<file path="config.mk">
export PLATFORM = asap7
export DESIGN_NAME = ps2_rx_fifo_flat
export DESIGN_NICKNAME = d
export VERILOG_FILES = /design/src/rtl/ps2_rx_fifo_if.sv /design/src/rtl/ps2_rx_fifo.sv /design/src/flat_wrapper.sv
export SDC_FILE = /design/constraint.sdc
export NUM_CORES = 1
export LEC_CHECK = 0
export BUFFER_PORTS_ARGS = -buffer_cell BUFx3_ASAP7_75t_R
export CORE_ASPECT_RATIO = 0.6
export CORE_MARGIN = 1
export CORE_UTILIZATION = 40
export CORNER = BC
export CTS_CLUSTER_DIAMETER = 20
export CTS_CLUSTER_SIZE = 24
export DETAILED_ROUTE_END_ITERATION = 8
export HOLD_SLACK_MARGIN = 10.0
export PLACE_DENSITY = 0.65
export SETUP_SLACK_MARGIN = 10.0
export SYNTH_ARGS = -nofsm -noshare
export SYNTH_HDL_FRONTEND = slang
export SYNTH_SLANG_ARGS = --single-unit
</file>
<file path="constraint.sdc">
# times in ps, capacitances in fF
create_clock -name CLK -period 260 [get_ports CLK]
set_clock_uncertainty 5 [all_clocks]
set_input_delay 13 -clock CLK [delete_from_list [all_inputs] [get_ports CLK]]
set_output_delay 13 -clock CLK [all_outputs]
set_load 10 [all_outputs]
</file>
<file path="src/rtl/ps2_rx_fifo_if.sv">
// rtl/ps2_rx_fifo_if.sv - PS/2 line and Z180 register-read signals for ps2_rx_fifo
interface ps2_rx_fifo_if;
   logic       KB_CLK;
   logic       KB_DATA;
   logic       SEL;
   logic       A0;
   logic [7:0] DOUT;
   logic       INT;

   // Drives the keyboard lines and the read strobe; sees read data and interrupt
   modport master (
      output KB_CLK, KB_DATA, SEL, A0,
      input  DOUT, INT
   );

   // The receiver itself
   modport slave (
      input  KB_CLK, KB_DATA, SEL, A0,
      output DOUT, INT
   );
endinterface

</file>
<file path="src/rtl/ps2_rx_fifo.sv">
// rtl/ps2_rx_fifo.sv - PS/2 keyboard receiver with scan-code FIFO, status flags and IRQ
module ps2_rx_fifo #(
   parameter int DEPTH        = 4,
   parameter int SYNC_STAGES  = 2,
   parameter int FILTER       = 4,
   parameter int SAMPLE_DELAY = 8,
   parameter int TIMEOUT      = 4096
) (
   input  logic          CLK,
   input  logic          RST,
   ps2_rx_fifo_if.slave  bus
);
   localparam int PW = $clog2(DEPTH);
   localparam int CW = PW + 1;
   localparam int FW = $clog2(FILTER + 1);
   localparam int DW = $clog2(SAMPLE_DELAY + 1);
   localparam int TW = $clog2(TIMEOUT + 1);

   typedef enum logic [1:0] {S_IDLE, S_WAIT, S_SAMPLE} state_t;

   logic [SYNC_STAGES-1:0] kc_sync_q, kd_sync_q;
   logic                   kc_s, kd_s;
   logic [FW-1:0]          flt_cnt_q;
   logic                   kc_f_q, kc_f_prev_q;
   logic                   fall;

   state_t                 state_q, state_d;
   logic [DW-1:0]          dly_q, dly_d;
   logic [3:0]             bitcnt_q, bitcnt_d;
   logic [9:0]             frame_q, frame_d;
   logic [TW-1:0]          to_cnt_q, to_cnt_d;
   logic                   frame_done, to_abort;

   logic [10:0]            rx_frame;
   logic                   ferr_frame, perr_frame, good;

   logic [7:0]             mem_q [DEPTH];
   logic [PW-1:0]          rd_ptr_q, wr_ptr_q;
   logic [CW-1:0]          count_q;
   logic                   full, not_empty;
   logic                   sel_q, a0_q;
   logic                   pop_req, st_clr, do_pop, do_push;
   logic                   perr_q, ferr_q, ovr_q;
   logic                   perr_set, ferr_set, ovr_set;
   logic [7:0]             status;

   assign kc_s = kc_sync_q[SYNC_STAGES-1];
   assign kd_s = kd_sync_q[SYNC_STAGES-1];
   assign fall = kc_f_prev_q & ~kc_f_q;

   // Synchronise the PS/2 lines and debounce the clock; idle line is high
   always_ff @(posedge CLK) begin
      if (!RST) begin
         kc_sync_q   <= '1;
         kd_sync_q   <= '1;
         flt_cnt_q   <= '0;
         kc_f_q      <= 1'b1;
         kc_f_prev_q <= 1'b1;
      end else begin
         kc_sync_q   <= {kc_sync_q[SYNC_STAGES-2:0], bus.KB_CLK};
         kd_sync_q   <= {kd_sync_q[SYNC_STAGES-2:0], bus.KB_DATA};
         kc_f_prev_q <= kc_f_q;
         if (kc_s == kc_f_q) begin
            flt_cnt_q <= '0;
         end else if (flt_cnt_q == FW'(FILTER - 1)) begin
            kc_f_q    <= kc_s;
            flt_cnt_q <= '0;
         end else begin
            flt_cnt_q <= flt_cnt_q + FW'(1);
         end
      end
   end

   // Receive FSM state register
   always_ff @(posedge CLK) begin
      if (!RST) begin
         state_q  <= S_IDLE;
         dly_q    <= '0;
         bitcnt_q <= '0;
         frame_q  <= '0;
         to_cnt_q <= '0;
      end else begin
         state_q  <= state_d;
         dly_q    <= dly_d;
         bitcnt_q <= bitcnt_d;
         frame_q  <= frame_d;
         to_cnt_q <= to_cnt_d;
      end
   end

   // Receive FSM next state: wait out the sample delay, capture bits, abort stalled frames
   always_comb begin
      state_d    = state_q;
      dly_d      = dly_q;
      bitcnt_d   = bitcnt_q;
      frame_d    = frame_q;
      to_cnt_d   = to_cnt_q;
      frame_done = 1'b0;
      to_abort   = 1'b0;
      case (state_q)
         S_IDLE: begin
            if (fall) begin
               state_d = S_WAIT;
               dly_d   = '0;
            end else if (bitcnt_q != 4'd0) begin
               if (to_cnt_q == TW'(TIMEOUT)) begin
                  to_abort = 1'b1;
                  bitcnt_d = '0;
                  to_cnt_d = '0;
               end else begin
                  to_cnt_d = to_cnt_q + TW'(1);
               end
            end else begin
               to_cnt_d = '0;
            end
         end
         S_WAIT: begin
            if (dly_q == DW'(SAMPLE_DELAY - 1)) state_d = S_SAMPLE;
            else                                dly_d   = dly_q + DW'(1);
         end
         S_SAMPLE: begin
            state_d = S_IDLE;
            if (bitcnt_q == 4'd10) begin
               frame_done = 1'b1;
               bitcnt_d   = '0;
            end else begin
               frame_d[bitcnt_q] = kd_s;
               bitcnt_d          = bitcnt_q + 4'd1;
            end
         end
         default: state_d = S_IDLE;
      endcase
      if (fall) to_cnt_d = '0;
   end

   // The stop bit is taken live in the final SAMPLE cycle
   assign rx_frame   = {kd_s, frame_q};
   assign ferr_frame = rx_frame[0] | ~rx_frame[10];
   assign perr_frame = ~(^rx_frame[9:1]);
   assign good       = frame_done & ~ferr_frame & ~perr_frame;

   assign full      = (count_q == CW'(DEPTH));
   assign not_empty = (count_q != '0);
   assign pop_req   = sel_q & ~bus.SEL & ~a0_q;
   assign st_clr    = sel_q & ~bus.SEL & a0_q;
   assign do_pop    = pop_req & not_empty;
   assign do_push   = good & (~full | do_pop);
   assign ovr_set   = good & full & ~do_pop;
   assign perr_set  = frame_done & perr_frame;
   assign ferr_set  = (frame_done & ferr_frame) | to_abort;

   // FIFO pointers, count, read-strobe edge detect and sticky error flags
   always_ff @(posedge CLK) begin
      if (!RST) begin
         rd_ptr_q <= '0;
         wr_ptr_q <= '0;
         count_q  <= '0;
         sel_q    <= 1'b0;
         a0_q     <= 1'b0;
         perr_q   <= 1'b0;
         ferr_q   <= 1'b0;
         ovr_q    <= 1'b0;
      end else begin
         sel_q <= bus.SEL;
         if (bus.SEL) a0_q <= bus.A0;
         if (do_push) wr_ptr_q <= wr_ptr_q + PW'(1);
         if (do_pop)  rd_ptr_q <= rd_ptr_q + PW'(1);
         case ({do_push, do_pop})
            2'b10:   count_q <= count_q + CW'(1);
            2'b01:   count_q <= count_q - CW'(1);
            default: count_q <= count_q;
         endcase
         perr_q <= (perr_q & ~st_clr) | perr_set;
         ferr_q <= (ferr_q & ~st_clr) | ferr_set;
         ovr_q  <= (ovr_q  & ~st_clr) | ovr_set;
      end
   end

   // FIFO storage; contents are don't-care until written
   always_ff @(posedge CLK) begin
      if (do_push) mem_q[wr_ptr_q] <= rx_frame[8:1];
   end

   assign status   = {3'b000, ovr_q, ferr_q, perr_q, full, not_empty};
   assign bus.DOUT = !bus.SEL  ? 8'h00 :
                     bus.A0    ? status :
                     not_empty ? mem_q[rd_ptr_q] : 8'h00;
   assign bus.INT  = not_empty;
endmodule

</file>
<file path="src/flat_wrapper.sv">
// flat-port wrapper written by rule: the top's interface ports become plain ports
module ps2_rx_fifo_flat 
#(
   parameter int DEPTH        = 4,
   parameter int SYNC_STAGES  = 2,
   parameter int FILTER       = 4,
   parameter int SAMPLE_DELAY = 8,
   parameter int TIMEOUT      = 4096
)
  (CLK, RST, bus_KB_CLK, bus_KB_DATA, bus_SEL, bus_A0, bus_DOUT, bus_INT);
  ps2_rx_fifo_if bus_i ();
  input  logic CLK;
  input  logic RST;
  input wire logic [$bits(bus_i.KB_CLK)-1:0] bus_KB_CLK;
  input wire logic [$bits(bus_i.KB_DATA)-1:0] bus_KB_DATA;
  input wire logic [$bits(bus_i.SEL)-1:0] bus_SEL;
  input wire logic [$bits(bus_i.A0)-1:0] bus_A0;
  output wire logic [$bits(bus_i.DOUT)-1:0] bus_DOUT;
  output wire logic [$bits(bus_i.INT)-1:0] bus_INT;
  assign bus_i.KB_CLK = bus_KB_CLK;
  assign bus_i.KB_DATA = bus_KB_DATA;
  assign bus_i.SEL = bus_SEL;
  assign bus_i.A0 = bus_A0;
  assign bus_DOUT = bus_i.DOUT;
  assign bus_INT = bus_i.INT;
  ps2_rx_fifo #(.DEPTH(DEPTH), .SYNC_STAGES(SYNC_STAGES), .FILTER(FILTER), .SAMPLE_DELAY(SAMPLE_DELAY), .TIMEOUT(TIMEOUT)) u_core (.CLK(CLK), .RST(RST), .bus(bus_i));
endmodule
</file>
Yosys cells after proc, flatten, opt, wreduce, memory -nomap -nowiden
Memories as Yosys holds them, arrays and structs flattened. A register that Yosys moved wholly into a read port is not among the register bits.
Index checks and enable logic that the tools add are counted.
{ "word_totals": {"inputBits": 6, "ramBits": 32, "latchBits": 0, "mem_bits_ro": 0, "memories": 1, "word_cells": 123, "reg_bits": 54, "out_inout_bits": 9} }
{ "op_classes": {"n_eq_ne": 16, "mul": 0, "mux": 30, "shift": 0, "n_lt_le_gt_ge": 2, "div_mod_pow": 0, "n_bitwise": 33, "addsub": 8, "reduce_logical": 15} }
{ "memory_table": {"columns": ["memory", "depth", "word_bits", "rd", "rd_clocked_by_memory_dff", "wr", "line_no", "text"], "rows": [
  ["u_core.mem_q", 4, 8, 1, 1, 1, "ps2_rx_fifo.sv:37", "logic [7:0] mem_q [DEPTH];"]
]} }
{ "op_table": {"columns": ["op", "n"], "rows": [
  ["$mux W13", 2],
  ["$mux W4", 6],
  ["$mux W8", 3],
  ["$pmux W4 S2", 2],
  ["$and A1 B1 Y1", 15],
  ["$add A13 B1 Y13 const B", 1],
  ["$eq A13 B13 Y1 const B", 1],
  ["$not A1 Y1", 12],
  ["$bwmux W10", 1],
  ["$mux W1", 9],
  ["$reduce_xor A9 Y1", 1],
  ["$add A4 B1 Y4 const B", 2],
  ["$mux W2", 4],
  ["$ne A2 B1 Y1 const B", 4],
  ["$add A3 B1 Y3 const B", 2],
  ["$or A1 B1 Y1", 6],
  ["$pmux W3 S2", 1],
  ["$reduce_and A2 Y1", 3],
  ["$reduce_bool A2 Y1", 3],
  ["$lt A4 B5 Y1 const B", 1],
  ["$add A2 B1 Y2 const B", 2],
  ["$demux W1 S4", 1],
  ["$eq A2 B1 Y1 const B", 2],
  ["$eq A2 B2 Y1 const B", 2],
  ["17 further kinds", 18]
]} }

Depth between registers and ports, before layout
Gate-level depths: netlist of run 1.
{ "logic_depth": {"depth_word": 8, "ltp_mapped": 10, "ltp_nobuf": 7} }

Worst setup path before layout of run 1
Ideal clock, no wire load.
{ "synth_path": {"path_kind": "reg-to-reg", "start": "register u_core.state_q[0]", "end": "register u_core.to_cnt_q[12]", "stages_incl_launch_ff": 9, "slack_ps": 16.3, "period_less_slack_ps": 243.7, "t_arrival_ps": 223.3, "setup_time_ps": 15.3, "required_ps": 239.7, "n_path_buf": 1, "path_cell_list": "DFFHQNx1 > BUFx4f > NAND2x2 > OR4x1 > OR5x1 > OR5x1 > OR2x2 > XNOR2x1 > NOR2x1"} }
{ "synth_between": {"elab_chain_cells": 1} }
{ "synth_rtl": {"columns": ["item", "line_no", "text"], "rows": [
  ["start: declaration", "ps2_rx_fifo.sv:27", "state_t state_q, state_d;"],
  ["start signal: assignment", "ps2_rx_fifo.sv:83", "state_q <= state_d;"],
  ["$logic_not A2 Y1", "ps2_rx_fifo.sv:100", "case (state_q)"],
  ["end signal: assignment", "ps2_rx_fifo.sv:87", "to_cnt_q <= to_cnt_d;"],
  ["end: declaration", "ps2_rx_fifo.sv:31", "logic [TW-1:0] to_cnt_q, to_cnt_d;"]
]} }
No other way between the ends.
A chain may end at the register's enable or synchronous reset.

Worst setup path in the final report of run 1
{ "layout_path": {"start": "register u_core.state_q[1]", "end": "register u_core.to_cnt_q[12]"} }
The elaborated chain is that of the path after synthesis.

==> results of run 1 <==
[cells by family after synthesis]
| logic type | count (synthesis) | synth area share (%) |
|---|---|---|
| AOI/OAI and AO/OA | 101 | 18.0 |
| xor gates and xnor gates | 18 | 4.78 |
| buffers and inverters | 72 | 6.59 |
| DFF | 88 | 41.9 |
| and+or+nand+nor | 195 | 28.7 |
[area by class of cell]
class	count	area, sq um
Clock buffer	12	1.91
Clock inverter	4	0.350
Fill cell	723	82.3
Inverter	49	2.16
Multi-Input combinational cell	314	31.6
Sequential cell	88	25.7
Tap cell	70	2.04
Timing Repair Buffer	53	4.46
[power groups by stage]
stage	clock network (mW)	logic, mW	registers (mW)
floorplan	0	0.0110	0.530
detailed placement	0	0.0143	0.530
finish	0.393	0.0198	0.509
global route	0.414	0.0209	0.509
global placement	0	0.0142	0.530
CTS	0.398	0.0196	0.509
[state kept, by name, indices dropped and copies added, names as in the netlist, named ones only]
signal	flops
u_core.mem_q	32
u_core.perr_q	1
u_core.rd_ptr_q	2
u_core.kc_f_prev_q	1
u_core.count_q	3
u_core.kc_f_q	1
u_core.frame_q	10
u_core.bitcnt_q	4
u_core.kd_sync_q	2
u_core.sel_q	1
u_core.ferr_q	1
u_core.ovr_q	1
u_core.wr_ptr_q	2
u_core.state_q	2
u_core.dly_q	4
u_core.to_cnt_q	13
u_core.kc_sync_q	2
u_core.flt_cnt_q	3
u_core.a0_q	1
[worst max-delay path: cells and delay by family, from the launching register on]
family / cells / cell delay, ps
XOR/XNOR: 1 / 17
flip-flops: 1 / 51
AND/OR/NAND/NOR: 6 / 159
[Yosys cell counts]
master     n
INVx1     49
NAND2x1   68
AOI211x1   1
OAI21x1   11
NOR2x1     8
NAND3x1    1
XNOR2x2    9
AOI21x1   11
BUFx6f     1
BUFx3      7
AO32x1     5
AND4x1    11
XOR2x2     6
AO21x1    13
OR5x1      3
OA21x2    33
OA211x2   25
AND3x1    36
AND5x1     1
OR3x1     15
XNOR2x1    3
BUFx4f     1
DFFHQNx1  88
BUFx2     14
NAND2x2    1
OR4x1      8
AO221x1    2
AND2x2    31
OR2x2     12
[layer usage]
metal | vias to the layer above | routed length, microns | part of all wire, % | global-route usage [%]
M7 | - | 0 | 0 | 0
M4 | 23 | 78 | 7.2 | 2.20
M2 | 2259 | 541 | 50 | 18.2
M6 | 0 | 0 | 0 | 0
M5 | 0 | 13 | 1.2 | 1.07
M1 | 1675 | - | - | -
M3 | 179 | 453 | 42 | 10.9
[path summary, 6_finish.rpt]
check | cells after the start | end
worst max-delay path | 7 | u_core.to_cnt_q[12]
worst min-delay path | 5 | u_core.a0_q
worst max register to register | 7 | u_core.to_cnt_q[12]
worst min register to register | 1 | u_core.kc_sync_q[1]
[cells in the final DEF (no fill, tap or decap), types with 2 or more instances in the layout]
cell type | synthesis | layout
XOR2x2 | 6 | 6
AOI21x1 | 11 | 11
AND2x2 | 31 | 31
BUFx24 | 0 | 2
INVx5 | 0 | 2
XNOR2x2 | 9 | 9
NAND2x1 | 68 | 68
BUFx3 | 7 | 36
OA21x2 | 33 | 33
AND3x1 | 36 | 35
DFFHQNx1 | 88 | 85
NOR2x1 | 8 | 8
INVx1 | 49 | 48
OR5x1 | 3 | 3
OR2x2 | 12 | 12
AO32x1 | 5 | 5
AO221x1 | 2 | 2
OA211x2 | 25 | 25
OR3x1 | 15 | 15
DFFHQNx2 | 0 | 3
XNOR2x1 | 3 | 3
AND4x1 | 11 | 11
BUFx2 | 14 | 16
INVx3 | 0 | 2
OR4x1 | 8 | 8
BUFx4 | 0 | 9
AO21x1 | 13 | 13
OAI21x1 | 11 | 11
[through the flow]
step	hold WS, ps	worst slack [ps]	instances	utilization, %	total power [mW]
after floorplan	12.6	16.3	474	-	0.541
after global placement	23.3	19.8	554	42.7	0.544
after global routing	12.3	11.2	590	45.3	0.943
final	13.7	18.4	590	45.3	0.922
after CTS	10.7	11.0	585	45.0	0.926
after detailed placement	23.3	16.8	554	42.7	0.544
[timing repair]
item | in CTS | in global routing
setup endpoints to repair | 8 | 7
resized for setup | 3 | 2
pin swaps | 0 | 0
hold endpoints to repair | 29 | 1
setup buffers | 0 | 4
hold buffers | 15 | 1
==> run summary, run 1 <==
status - finished clean
Cell Rows - 35
root buffer cell - BUFx4
Die Wd - 18.0 microns
Final Setup Violations - 0
cell area after placement - 64.3 sq um
HP Class - primary input to register
WL/cell - 1.84 microns
via density per instance - 7.01
Comb power frac - 2.1%
critical path's largest stage delay - 51 ps
PortBufs - 14
Final ANT Viol Nets - 0
synthesized area - 61.3 sq um
switching portion of total power - 21.8%
first-pass iteration count of the detailed router - 4
RSZ-0062 raised after global routing - no
clock network fraction of design power - 42.6%
Layout Area Growth over Synthesis - 11.3%
synth unique cells - 29
min Tclk post-route - 242 ps
Ports - 15
Sequential Power Share - 55.2%
internal power - 0.721 mW
Tightest Pin Transition - 70.6 ps
CTS buffer count - 9
GR Util All Layers - 6.57%
required time of the worst setup path - 296 ps
worst skew pair latency - 50 ps
post-synthesis sequential area ratio - 41.9%
kind of critical path - register to register
grt total ovfl - 0
FF-to-FF setup slack - 18 ps
Final #Nets - 521
Startpoint Class - register
CTS sink cnt - 88
Die ar. - 208 sq um
area leader, netlist - DFFHQNx1
gp weighted congestion - 0.547
vias in the first global route - 3702
critical path launch point - u_core.state_q[1]
hold_sp - bus_A0
top-area cell type share of the netlist area - 41.9%
design area - 68.2 sq um
reg-to-reg startpoint - u_core.state_q[1]
Syn Nets - 480
worst path arrival time - 277 ps
total wire length - 1.09 mm
Slew Limit Fails - 0
fmax - 4140 MHz
CORE AREA - 151 sq um
max-cap violations - 0
Post-Synthesis Cells - 474
starting density of the core - 40.7%
leakage power - 49.9 nW
Tcrit/Tclk final - 92.9%
top post-synthesis cells by area - DFFHQNx1 42%, NAND2x1 9.7%, OA21x2 5.5%
DR DRC count - 0
slowest CP cell - DFFHQNx1
Crit. End Element - register
drt first-iter violations - 132
slew margin rel. - 77.9%
H-tree depth - 3
crit-path max FO - 4
maximum root-to-sink buffer count - 2
antenna fix cells - 0
global-route wire length before repair - 1.79 mm
TritonCTS clock tree - done
DR vias - 4136
largest net degree at the start of global routing - 30
DP Wirelength - 793 microns
final hold violation count - 0
Die H - 11.6 microns
Seq cells post-synth - 88
syn avg cell area - 0.129 sq um
switching power total - 0.201 mW
clk slew on worst S/H paths - 24 ps
yosys warns - 1
PD cells - 13500 nW/um^2
crit path cell chain - NAND2x2 > OR4x1 > OR5x1 > OR5x1 > OR2x2 > XNOR2x1 > NOR2x1
ratio of cells with drive above 1 in the final layout - 36.7%
Max VDD drop - 4.38 mV
setup_tns - 0 ps
Most common cell on crit path - OR5x1
No activity file was read; power rests on OpenSTA's default activity.
==> inputs of run 2 (changes only) <==
--- a/config.mk
+++ b/config.mk
@@ -5,6 +5,7 @@
 export SDC_FILE = /design/constraint.sdc
 export NUM_CORES = 1
 export LEC_CHECK = 0
+export ABC_AREA = 1
 export BUFFER_PORTS_ARGS = -buffer_cell BUFx3_ASAP7_75t_R
 export CORE_ASPECT_RATIO = 0.6
 export CORE_MARGIN = 1
==> run summary, run 2 <==
CORE AREA - 161 sq um (was 151 sq um)
synthesized area - 66.5 sq um (was 61.3 sq um)
commonest non-fill, non-tap cell in the layout - DFFHQNx1 (unchanged)
Final Setup Violations - 0 (unchanged)
DR vias - 4564 (was 4136)
root buffer cell - BUFx4 (unchanged)
crit-path max FO - 8 (was 4)
most frequent cells in the layout - 85 x DFFHQNx1, 80 x INVx1, 63 x AO21x1 (was 85 x DFFHQNx1, 68 x NAND2x1, 48 x INVx1)
Tightest Pin Transition - 58.4 ps (was 70.6 ps)
DP Wirelength - 879 microns (was 793 microns)
via density per instance - 6.89 (was 7.01)
Cell Rows - 36 (was 35)
fmax - 4010 MHz (was 4140 MHz)
switching power total - 0.191 mW (was 0.201 mW)
TritonCTS clock tree - done (unchanged)
leakage power - 50.9 nW (was 49.9 nW)
vias in the first global route - 3911 (was 3702)
HP Class - primary input to register (unchanged)
Fill cells - 778 (was 723)
top post-synthesis cells by area - DFFHQNx1 39%, AO21x1 8.3%, NAND2x1 6.7% (was DFFHQNx1 42%, NAND2x1 9.7%, OA21x2 5.5%)
top-area cell type share of the netlist area - 38.6% (was 41.9%)
drt first-iter violations - 150 (was 132)
max reg flops - 32 (unchanged)
DR DRC count - 0 (unchanged)
CTS buffer count - 9 (unchanged)
PD cells - 12700 nW/um^2 (was 13500 nW/um^2)
RSZ-0062 raised after global routing - yes (was no)
Die Wd - 18.7 microns (was 18.0 microns)
Synth async-reset ratio - 0% (unchanged)
Max VDD drop - 5.65 mV (was 4.38 mV)
Die H - 12.0 microns (was 11.6 microns)
Syn Nets - 542 (was 480)
maximum root-to-sink buffer count - 2 (unchanged)
largest net degree at the start of global routing - 19 (was 30)
setup_tns - 0 ps (unchanged)
Layout Area Growth over Synthesis - 10.8% (was 11.3%)
Main synth FF type - DFFHQNx1 (unchanged)
gp weighted congestion - 0.558 (was 0.547)
biggest registers after layout - u_core.mem_q x32, u_core.to_cnt_q x13, u_core.frame_q x10 (unchanged)
internal power - 0.742 mW (was 0.721 mW)
global-route wire length before repair - 1.88 mm (was 1.79 mm)
Crit. End Element - register (unchanged)
slew margin rel. - 81.8% (was 77.9%)
Ports - 15 (unchanged)
starting density of the core - 41.3% (was 40.7%)
area leader, netlist - DFFHQNx1 (unchanged)
most frequent cell after synthesis - DFFHQNx1 (unchanged)
PortBufs - 14 (unchanged)
slowest CP cell - DFFHQNx2 (was DFFHQNx1)
post-layout util - 45.8% (was 45.3%)
CTS sink cnt - 88 (unchanged)
syn avg cell area - 0.124 sq um (was 0.129 sq um)
cell area after placement - 68.8 sq um (was 64.3 sq um)
GR Util All Layers - 6.53% (was 6.57%)
status - finished clean (unchanged)
Slew Limit Fails - 0 (unchanged)
Seq cells post-synth - 88 (unchanged)
switching portion of total power - 20.5% (was 21.8%)
Tcrit/Tclk final - 95.9% (was 92.9%)
total wire length - 1.20 mm (was 1.09 mm)
H-tree depth - 3 (unchanged)
top cells by count, synth - 88 x DFFHQNx1, 81 x INVx1, 63 x AO21x1 (was 88 x DFFHQNx1, 68 x NAND2x1, 49 x INVx1)
post-synthesis sequential area ratio - 38.6% (was 41.9%)
worst path arrival time - 284 ps (was 277 ps)
crit path cell chain - XOR2x1 > XOR2x2 > XOR2x1 > NAND2x1 > AOI21x1 > AND3x4 > BUFx6f > NAND2x2 > OAI21x1 (was NAND2x2 > OR4x1 > OR5x1 > OR5x1 > OR2x2 > XNOR2x1 > NOR2x1)
required time of the worst setup path - 294 ps (was 296 ps)
design area - 73.7 sq um (was 68.2 sq um)
grt total ovfl - 0 (unchanged)
Final ANT Viol Nets - 0 (unchanged)
worst skew pair latency - 49 ps (was 50 ps)
max-cap violations - 0 (unchanged)
antenna fix cells - 0 (unchanged)
Post-Synthesis Cells - 536 (was 474)
Final #Nets - 591 (was 521)
clock network fraction of design power - 43.1% (was 42.6%)
Most common cell on crit path - XOR2x1 (was OR5x1)
clk slew on worst S/H paths - 19 ps (was 24 ps)
largest register by flop count - u_core.mem_q (unchanged)
Die ar. - 224 sq um (was 208 sq um)
final hold violation count - 0 (unchanged)
Startpoint Class - register (unchanged)
first-pass iteration count of the detailed router - 4 (unchanged)
critical path's largest stage delay - 51 ps (about the same)
yosys warns - 1 (unchanged)
kind of critical path - register to register (unchanged)
min Tclk post-route - 249 ps (was 242 ps)
synth unique cells - 36 (was 29)
WL/cell - 1.81 microns (was 1.84 microns)
ratio of cells with drive above 1 in the final layout - 25.8% (was 36.7%)
Sequential Power Share - 54.5% (was 55.2%)
Comb power frac - 2.4% (was 2.1%)
==> run 2: critical path, delay by kind of cell (launching register included) <==
family | cells | cell delay (ps)
xor+xnor | 3 | 73
simple gates | 3 | 54
flops | 1 | 51
compound gates | 2 | 37
buf+inv | 1 | 15
==> run 2: final cells by class <==
type	count	area (sq um)	area share, %
Multi-Input combinational cell	344	34.8	47.2
Sequential cell	88	25.7	34.9
Timing Repair Buffer	61	5.25	7.12
Inverter	81	3.56	4.82
Clock buffer	14	2.17	2.95
Tap cell	72	2.10	2.85
Clock inverter	2	0.146	0.198
==> run 2: logic make-up (layout without fill, tap and decap cells) <==
| group | Yosys count | count (layout) | synth area share, % |
|---|---|---|---|
| flops | 88 | 88 | 38.6 |
| buf+inv | 107 | 158 | 9.77 |
| xor+xnor | 12 | 12 | 2.96 |
| simple gates | 172 | 175 | 24.4 |
| compound gates | 157 | 157 | 24.3 |
==> run 2: routing by layer <==
layer,part of all wire (%),vias up,wire length [microns],global-route usage (%)
M1,-,1851,-,-
M2,48,2442,573,18.5
M3,40,257,479,10.2
M4,11,14,128,2.07
M5,1.6,0,19,1.55
M6,0,0,0,0
M7,0,-,0,0
==> run 2: through the flow <==
step / worst slack, ps / power, mW / hold WS (ps) / instances
detailed placement: 3.69 / 0.546 / 24.2 / 616
finish: 10.6 / 0.934 / 12.1 / 662
global route: 5.85 / 0.954 / 10.5 / 662
global placement: 6.85 / 0.546 / 24.0 / 616
floorplan: 9.15 / 0.541 / 11.0 / 536
CTS: 6.65 / 0.939 / 10.2 / 651
==> run 2: worst paths after layout <==
kind	from	cells after the start	endpoint	slack (ps)
min	bus_SEL	5	register	12
min reg2reg	u_core.kc_sync_q[0]	1	u_core.kc_sync_q[1]	26
max reg2reg	u_core.frame_q[3]	9	u_core.mem_q[2][3]	11
max	u_core.frame_q[3]	9	u_core.mem_q[2][3]	11
==> run 2: timing repair <==
action | in CTS | in global routing
setup buffers | 0 | 9
hold buffers | 18 | 0
resized for setup | 1 | 6
endpoints found under the hold margin | 31 | 0
pin swaps | 1 | 8
endpoints found under the setup margin | 14 | 30
cloned | 1 | 2
==> run 2: power by group through the flow <==
stage	registers, mW	logic, mW	clock network, mW
2_1_floorplan	0.529	0.0117	0
3_3_place_gp	0.529	0.0163	0
5_1_grt	0.508	0.0238	0.422
3_5_place_dp	0.529	0.0165	0
4_1_cts	0.509	0.0227	0.408
6_report	0.509	0.0225	0.402
==> inputs of run 3 (changes only) <==
--- a/config.mk
+++ b/config.mk
@@ -7,6 +7,7 @@
 export LEC_CHECK = 0
 export ABC_AREA = 1
 export BUFFER_PORTS_ARGS = -buffer_cell BUFx3_ASAP7_75t_R
+export CAP_MARGIN = 20
 export CORE_ASPECT_RATIO = 0.6
 export CORE_MARGIN = 1
 export CORE_UTILIZATION = 40
==> constraint.sdc (replaced) <==
# times in ps, capacitances in fF
create_clock -name CLK -period 260 [get_ports CLK]
set_clock_uncertainty 5 [all_clocks]
set_input_delay 13 -clock CLK [delete_from_list [all_inputs] [get_ports CLK]]
set_output_delay 13 -clock CLK [all_outputs]
set_load 0.5 [all_outputs]
==> run summary, run 3 (synthesis gave the netlist of run 2 again) <==
status - finished clean (unchanged)
max-cap violations - 0 (unchanged)
largest register by flop count - u_core.mem_q (unchanged)
CTS buffer count - 9 (unchanged)
DR vias - 4467 (was 4564)
Die Wd - 18.7 microns (unchanged)
WL/cell - 1.81 microns (about the same)
worst path arrival time - 281 ps (was 284 ps)
HP Class - primary input to register (unchanged)
ratio of cells with drive above 1 in the final layout - 24.7% (was 25.8%)
Layout Area Growth over Synthesis - 10.4% (was 10.8%)
biggest registers after layout - u_core.mem_q x32, u_core.to_cnt_q x13, u_core.frame_q x10 (unchanged)
Slew Limit Fails - 0 (unchanged)
total wire length - 1.19 mm (was 1.20 mm)
fmax - 4050 MHz (was 4010 MHz)
starting density of the core - 41.3% (unchanged)
Fill cells - 783 (was 778)
Ports - 15 (unchanged)
Crit. End Element - register (unchanged)
worst skew pair latency - 50 ps (was 49 ps)
maximum root-to-sink buffer count - 2 (unchanged)
required time of the worst setup path - 294 ps (about the same)
Tcrit/Tclk final - 95.0% (was 95.9%)
commonest non-fill, non-tap cell in the layout - DFFHQNx1 (unchanged)
Most common cell on crit path - XOR2x1 (unchanged)
antenna fix cells - 0 (unchanged)
final hold violation count - 0 (unchanged)
wire length on M2 - 582 microns (was 573 microns)
drt first-iter violations - 147 (was 150)
Final ANT Viol Nets - 0 (unchanged)
via density per instance - 6.82 (was 6.89)
crit path cell chain - XOR2x1 > XOR2x2 > XOR2x1 > NAND2x1 > AOI21x1 > AND3x4 > BUFx6f > AO21x1 > OAI21x1 (was XOR2x1 > XOR2x2 > XOR2x1 > NAND2x1 > AOI21x1 > AND3x4 > BUFx6f > NAND2x2 > OAI21x1)
Cell Rows - 36 (unchanged)
kind of critical path - register to register (unchanged)
global-route wire length before repair - 1.94 mm (was 1.88 mm)
gp weighted congestion - 0.576 (was 0.558)
max reg flops - 32 (unchanged)
leakage power - 50.4 nW (was 50.9 nW)
Final Setup Violations - 0 (unchanged)
Die ar. - 224 sq um (unchanged)
slowest CP cell - DFFHQNx2 (unchanged)
Tightest Pin Transition - 87.9 ps (was 58.4 ps)
crit-path max FO - 8 (unchanged)
DR DRC count - 0 (unchanged)
critical path's largest stage delay - 51 ps (about the same)
PD cells - 13400 nW/um^2 (was 12700 nW/um^2)
most frequent cells in the layout - 86 x DFFHQNx1, 81 x INVx1, 63 x AO21x1 (was 85 x DFFHQNx1, 80 x INVx1, 63 x AO21x1)
H-tree depth - 3 (unchanged)
Max VDD drop - 4.29 mV (was 5.65 mV)
PortBufs - 14 (unchanged)
TritonCTS clock tree - done (unchanged)
grt total ovfl - 0 (unchanged)
DR top layer - M5 (unchanged)
FF+latch area - 25.7 sq um (about the same)
CORE AREA - 161 sq um (unchanged)
slew margin rel. - 72.5% (was 81.8%)
root buffer cell - BUFx4 (unchanged)
first-pass iteration count of the detailed router - 4 (unchanged)
RSZ-0062 raised after global routing - yes (unchanged)
M4 Wirelength - 95 microns (was 128 microns)
Final #Nets - 584 (was 591)
area of the multi-input gates - 34.8 sq um (about the same)
largest net degree at the start of global routing - 19 (unchanged)
Startpoint Class - register (unchanged)
Die H - 12.0 microns (unchanged)
Overall Power - 0.981 mW (was 0.934 mW)
setup_tns - 0 ps (unchanged)
clk slew on worst S/H paths - 20 ps (was 19 ps)
CTS sink cnt - 88 (unchanged)
GR Util All Layers - 6.70% (was 6.53%)
DP Wirelength - 868 microns (was 879 microns)
vias in the first global route - 4105 (was 3911)
M3 Wirelength - 493 microns (was 479 microns)
min Tclk post-route - 247 ps (was 249 ps)
run 3: repair_timing:
action                                 in CTS  in global routing
resized for setup                           1                  7
hold buffers                               19                  0
endpoints found under the hold margin      31                  0
gates cloned                                2                  0
setup endpoints to repair                  15                 27
setup buffers                               0                  5
pin swaps                                   2                  7
run 3: worst max-delay path, delay by kind of cell (launching register included):
family | cells | cell delay (ps)
buffers and inverters | 1 | 18
xor gates and xnor gates | 3 | 69
and+or+nand+nor | 2 | 45
DFF | 1 | 51
AOI/OAI and AO/OA | 3 | 46
run 3: final cells by class:
| type | instances | share of cell area (%) |
|---|---|---|
| Multi-Input combinational cell | 343 | 47.3 |
| Sequential cell | 88 | 35.0 |
| Timing Repair Buffer | 55 | 6.41 |
| Inverter | 81 | 4.82 |
| Clock buffer | 15 | 3.49 |
| Tap cell | 72 | 2.86 |
| Clock inverter | 1 | 0.0992 |
run 3: report_power, final:
part           internal (mW)  total (mW)  switching [mW]
sequential             0.508       0.509         0.00101
clock                  0.269       0.449           0.180
combinational         0.0107      0.0230          0.0122
total                  0.787       0.981           0.194
run 3: routing by layer:
metal	GRT usage, %	vias to the layer above
M1	-	1837
M2	17.9	2446
M5	1.51	0
M4	2.51	16
M6	0	0
M3	11.1	168
M7	0	-
run 3: through the flow:
step | hold WS [ps] | util [%] | worst slack [ps] | instance area (sq um) | cells
6_report | 18.9 | 45.6 | 12.9 | 73.5 | 655
3_3_place_gp | 24.0 | 42.5 | 7.67 | 68.6 | 613
3_5_place_dp | 24.1 | 42.5 | 5.41 | 68.6 | 613
2_1_floorplan | 11.0 | - | 9.15 | 66.6 | 536
4_1_cts | 16.9 | 45.2 | 9.00 | 72.8 | 650
5_1_grt | 16.6 | 45.6 | 6.53 | 73.5 | 655
run 3: path summary, 6_finish.rpt:
path | start | end | slack, ps | cells past startpoint
setup / recovery | u_core.frame_q[3] | u_core.mem_q[0][1] | 13 | 9
hold reg to reg | u_core.kd_sync_q[0] | u_core.kd_sync_q[1] | 26 | 1
hold / removal | bus_KB_CLK | u_core.kc_sync_q[0] | 19 | 6
setup reg to reg | u_core.frame_q[3] | u_core.mem_q[0][1] | 13 | 9
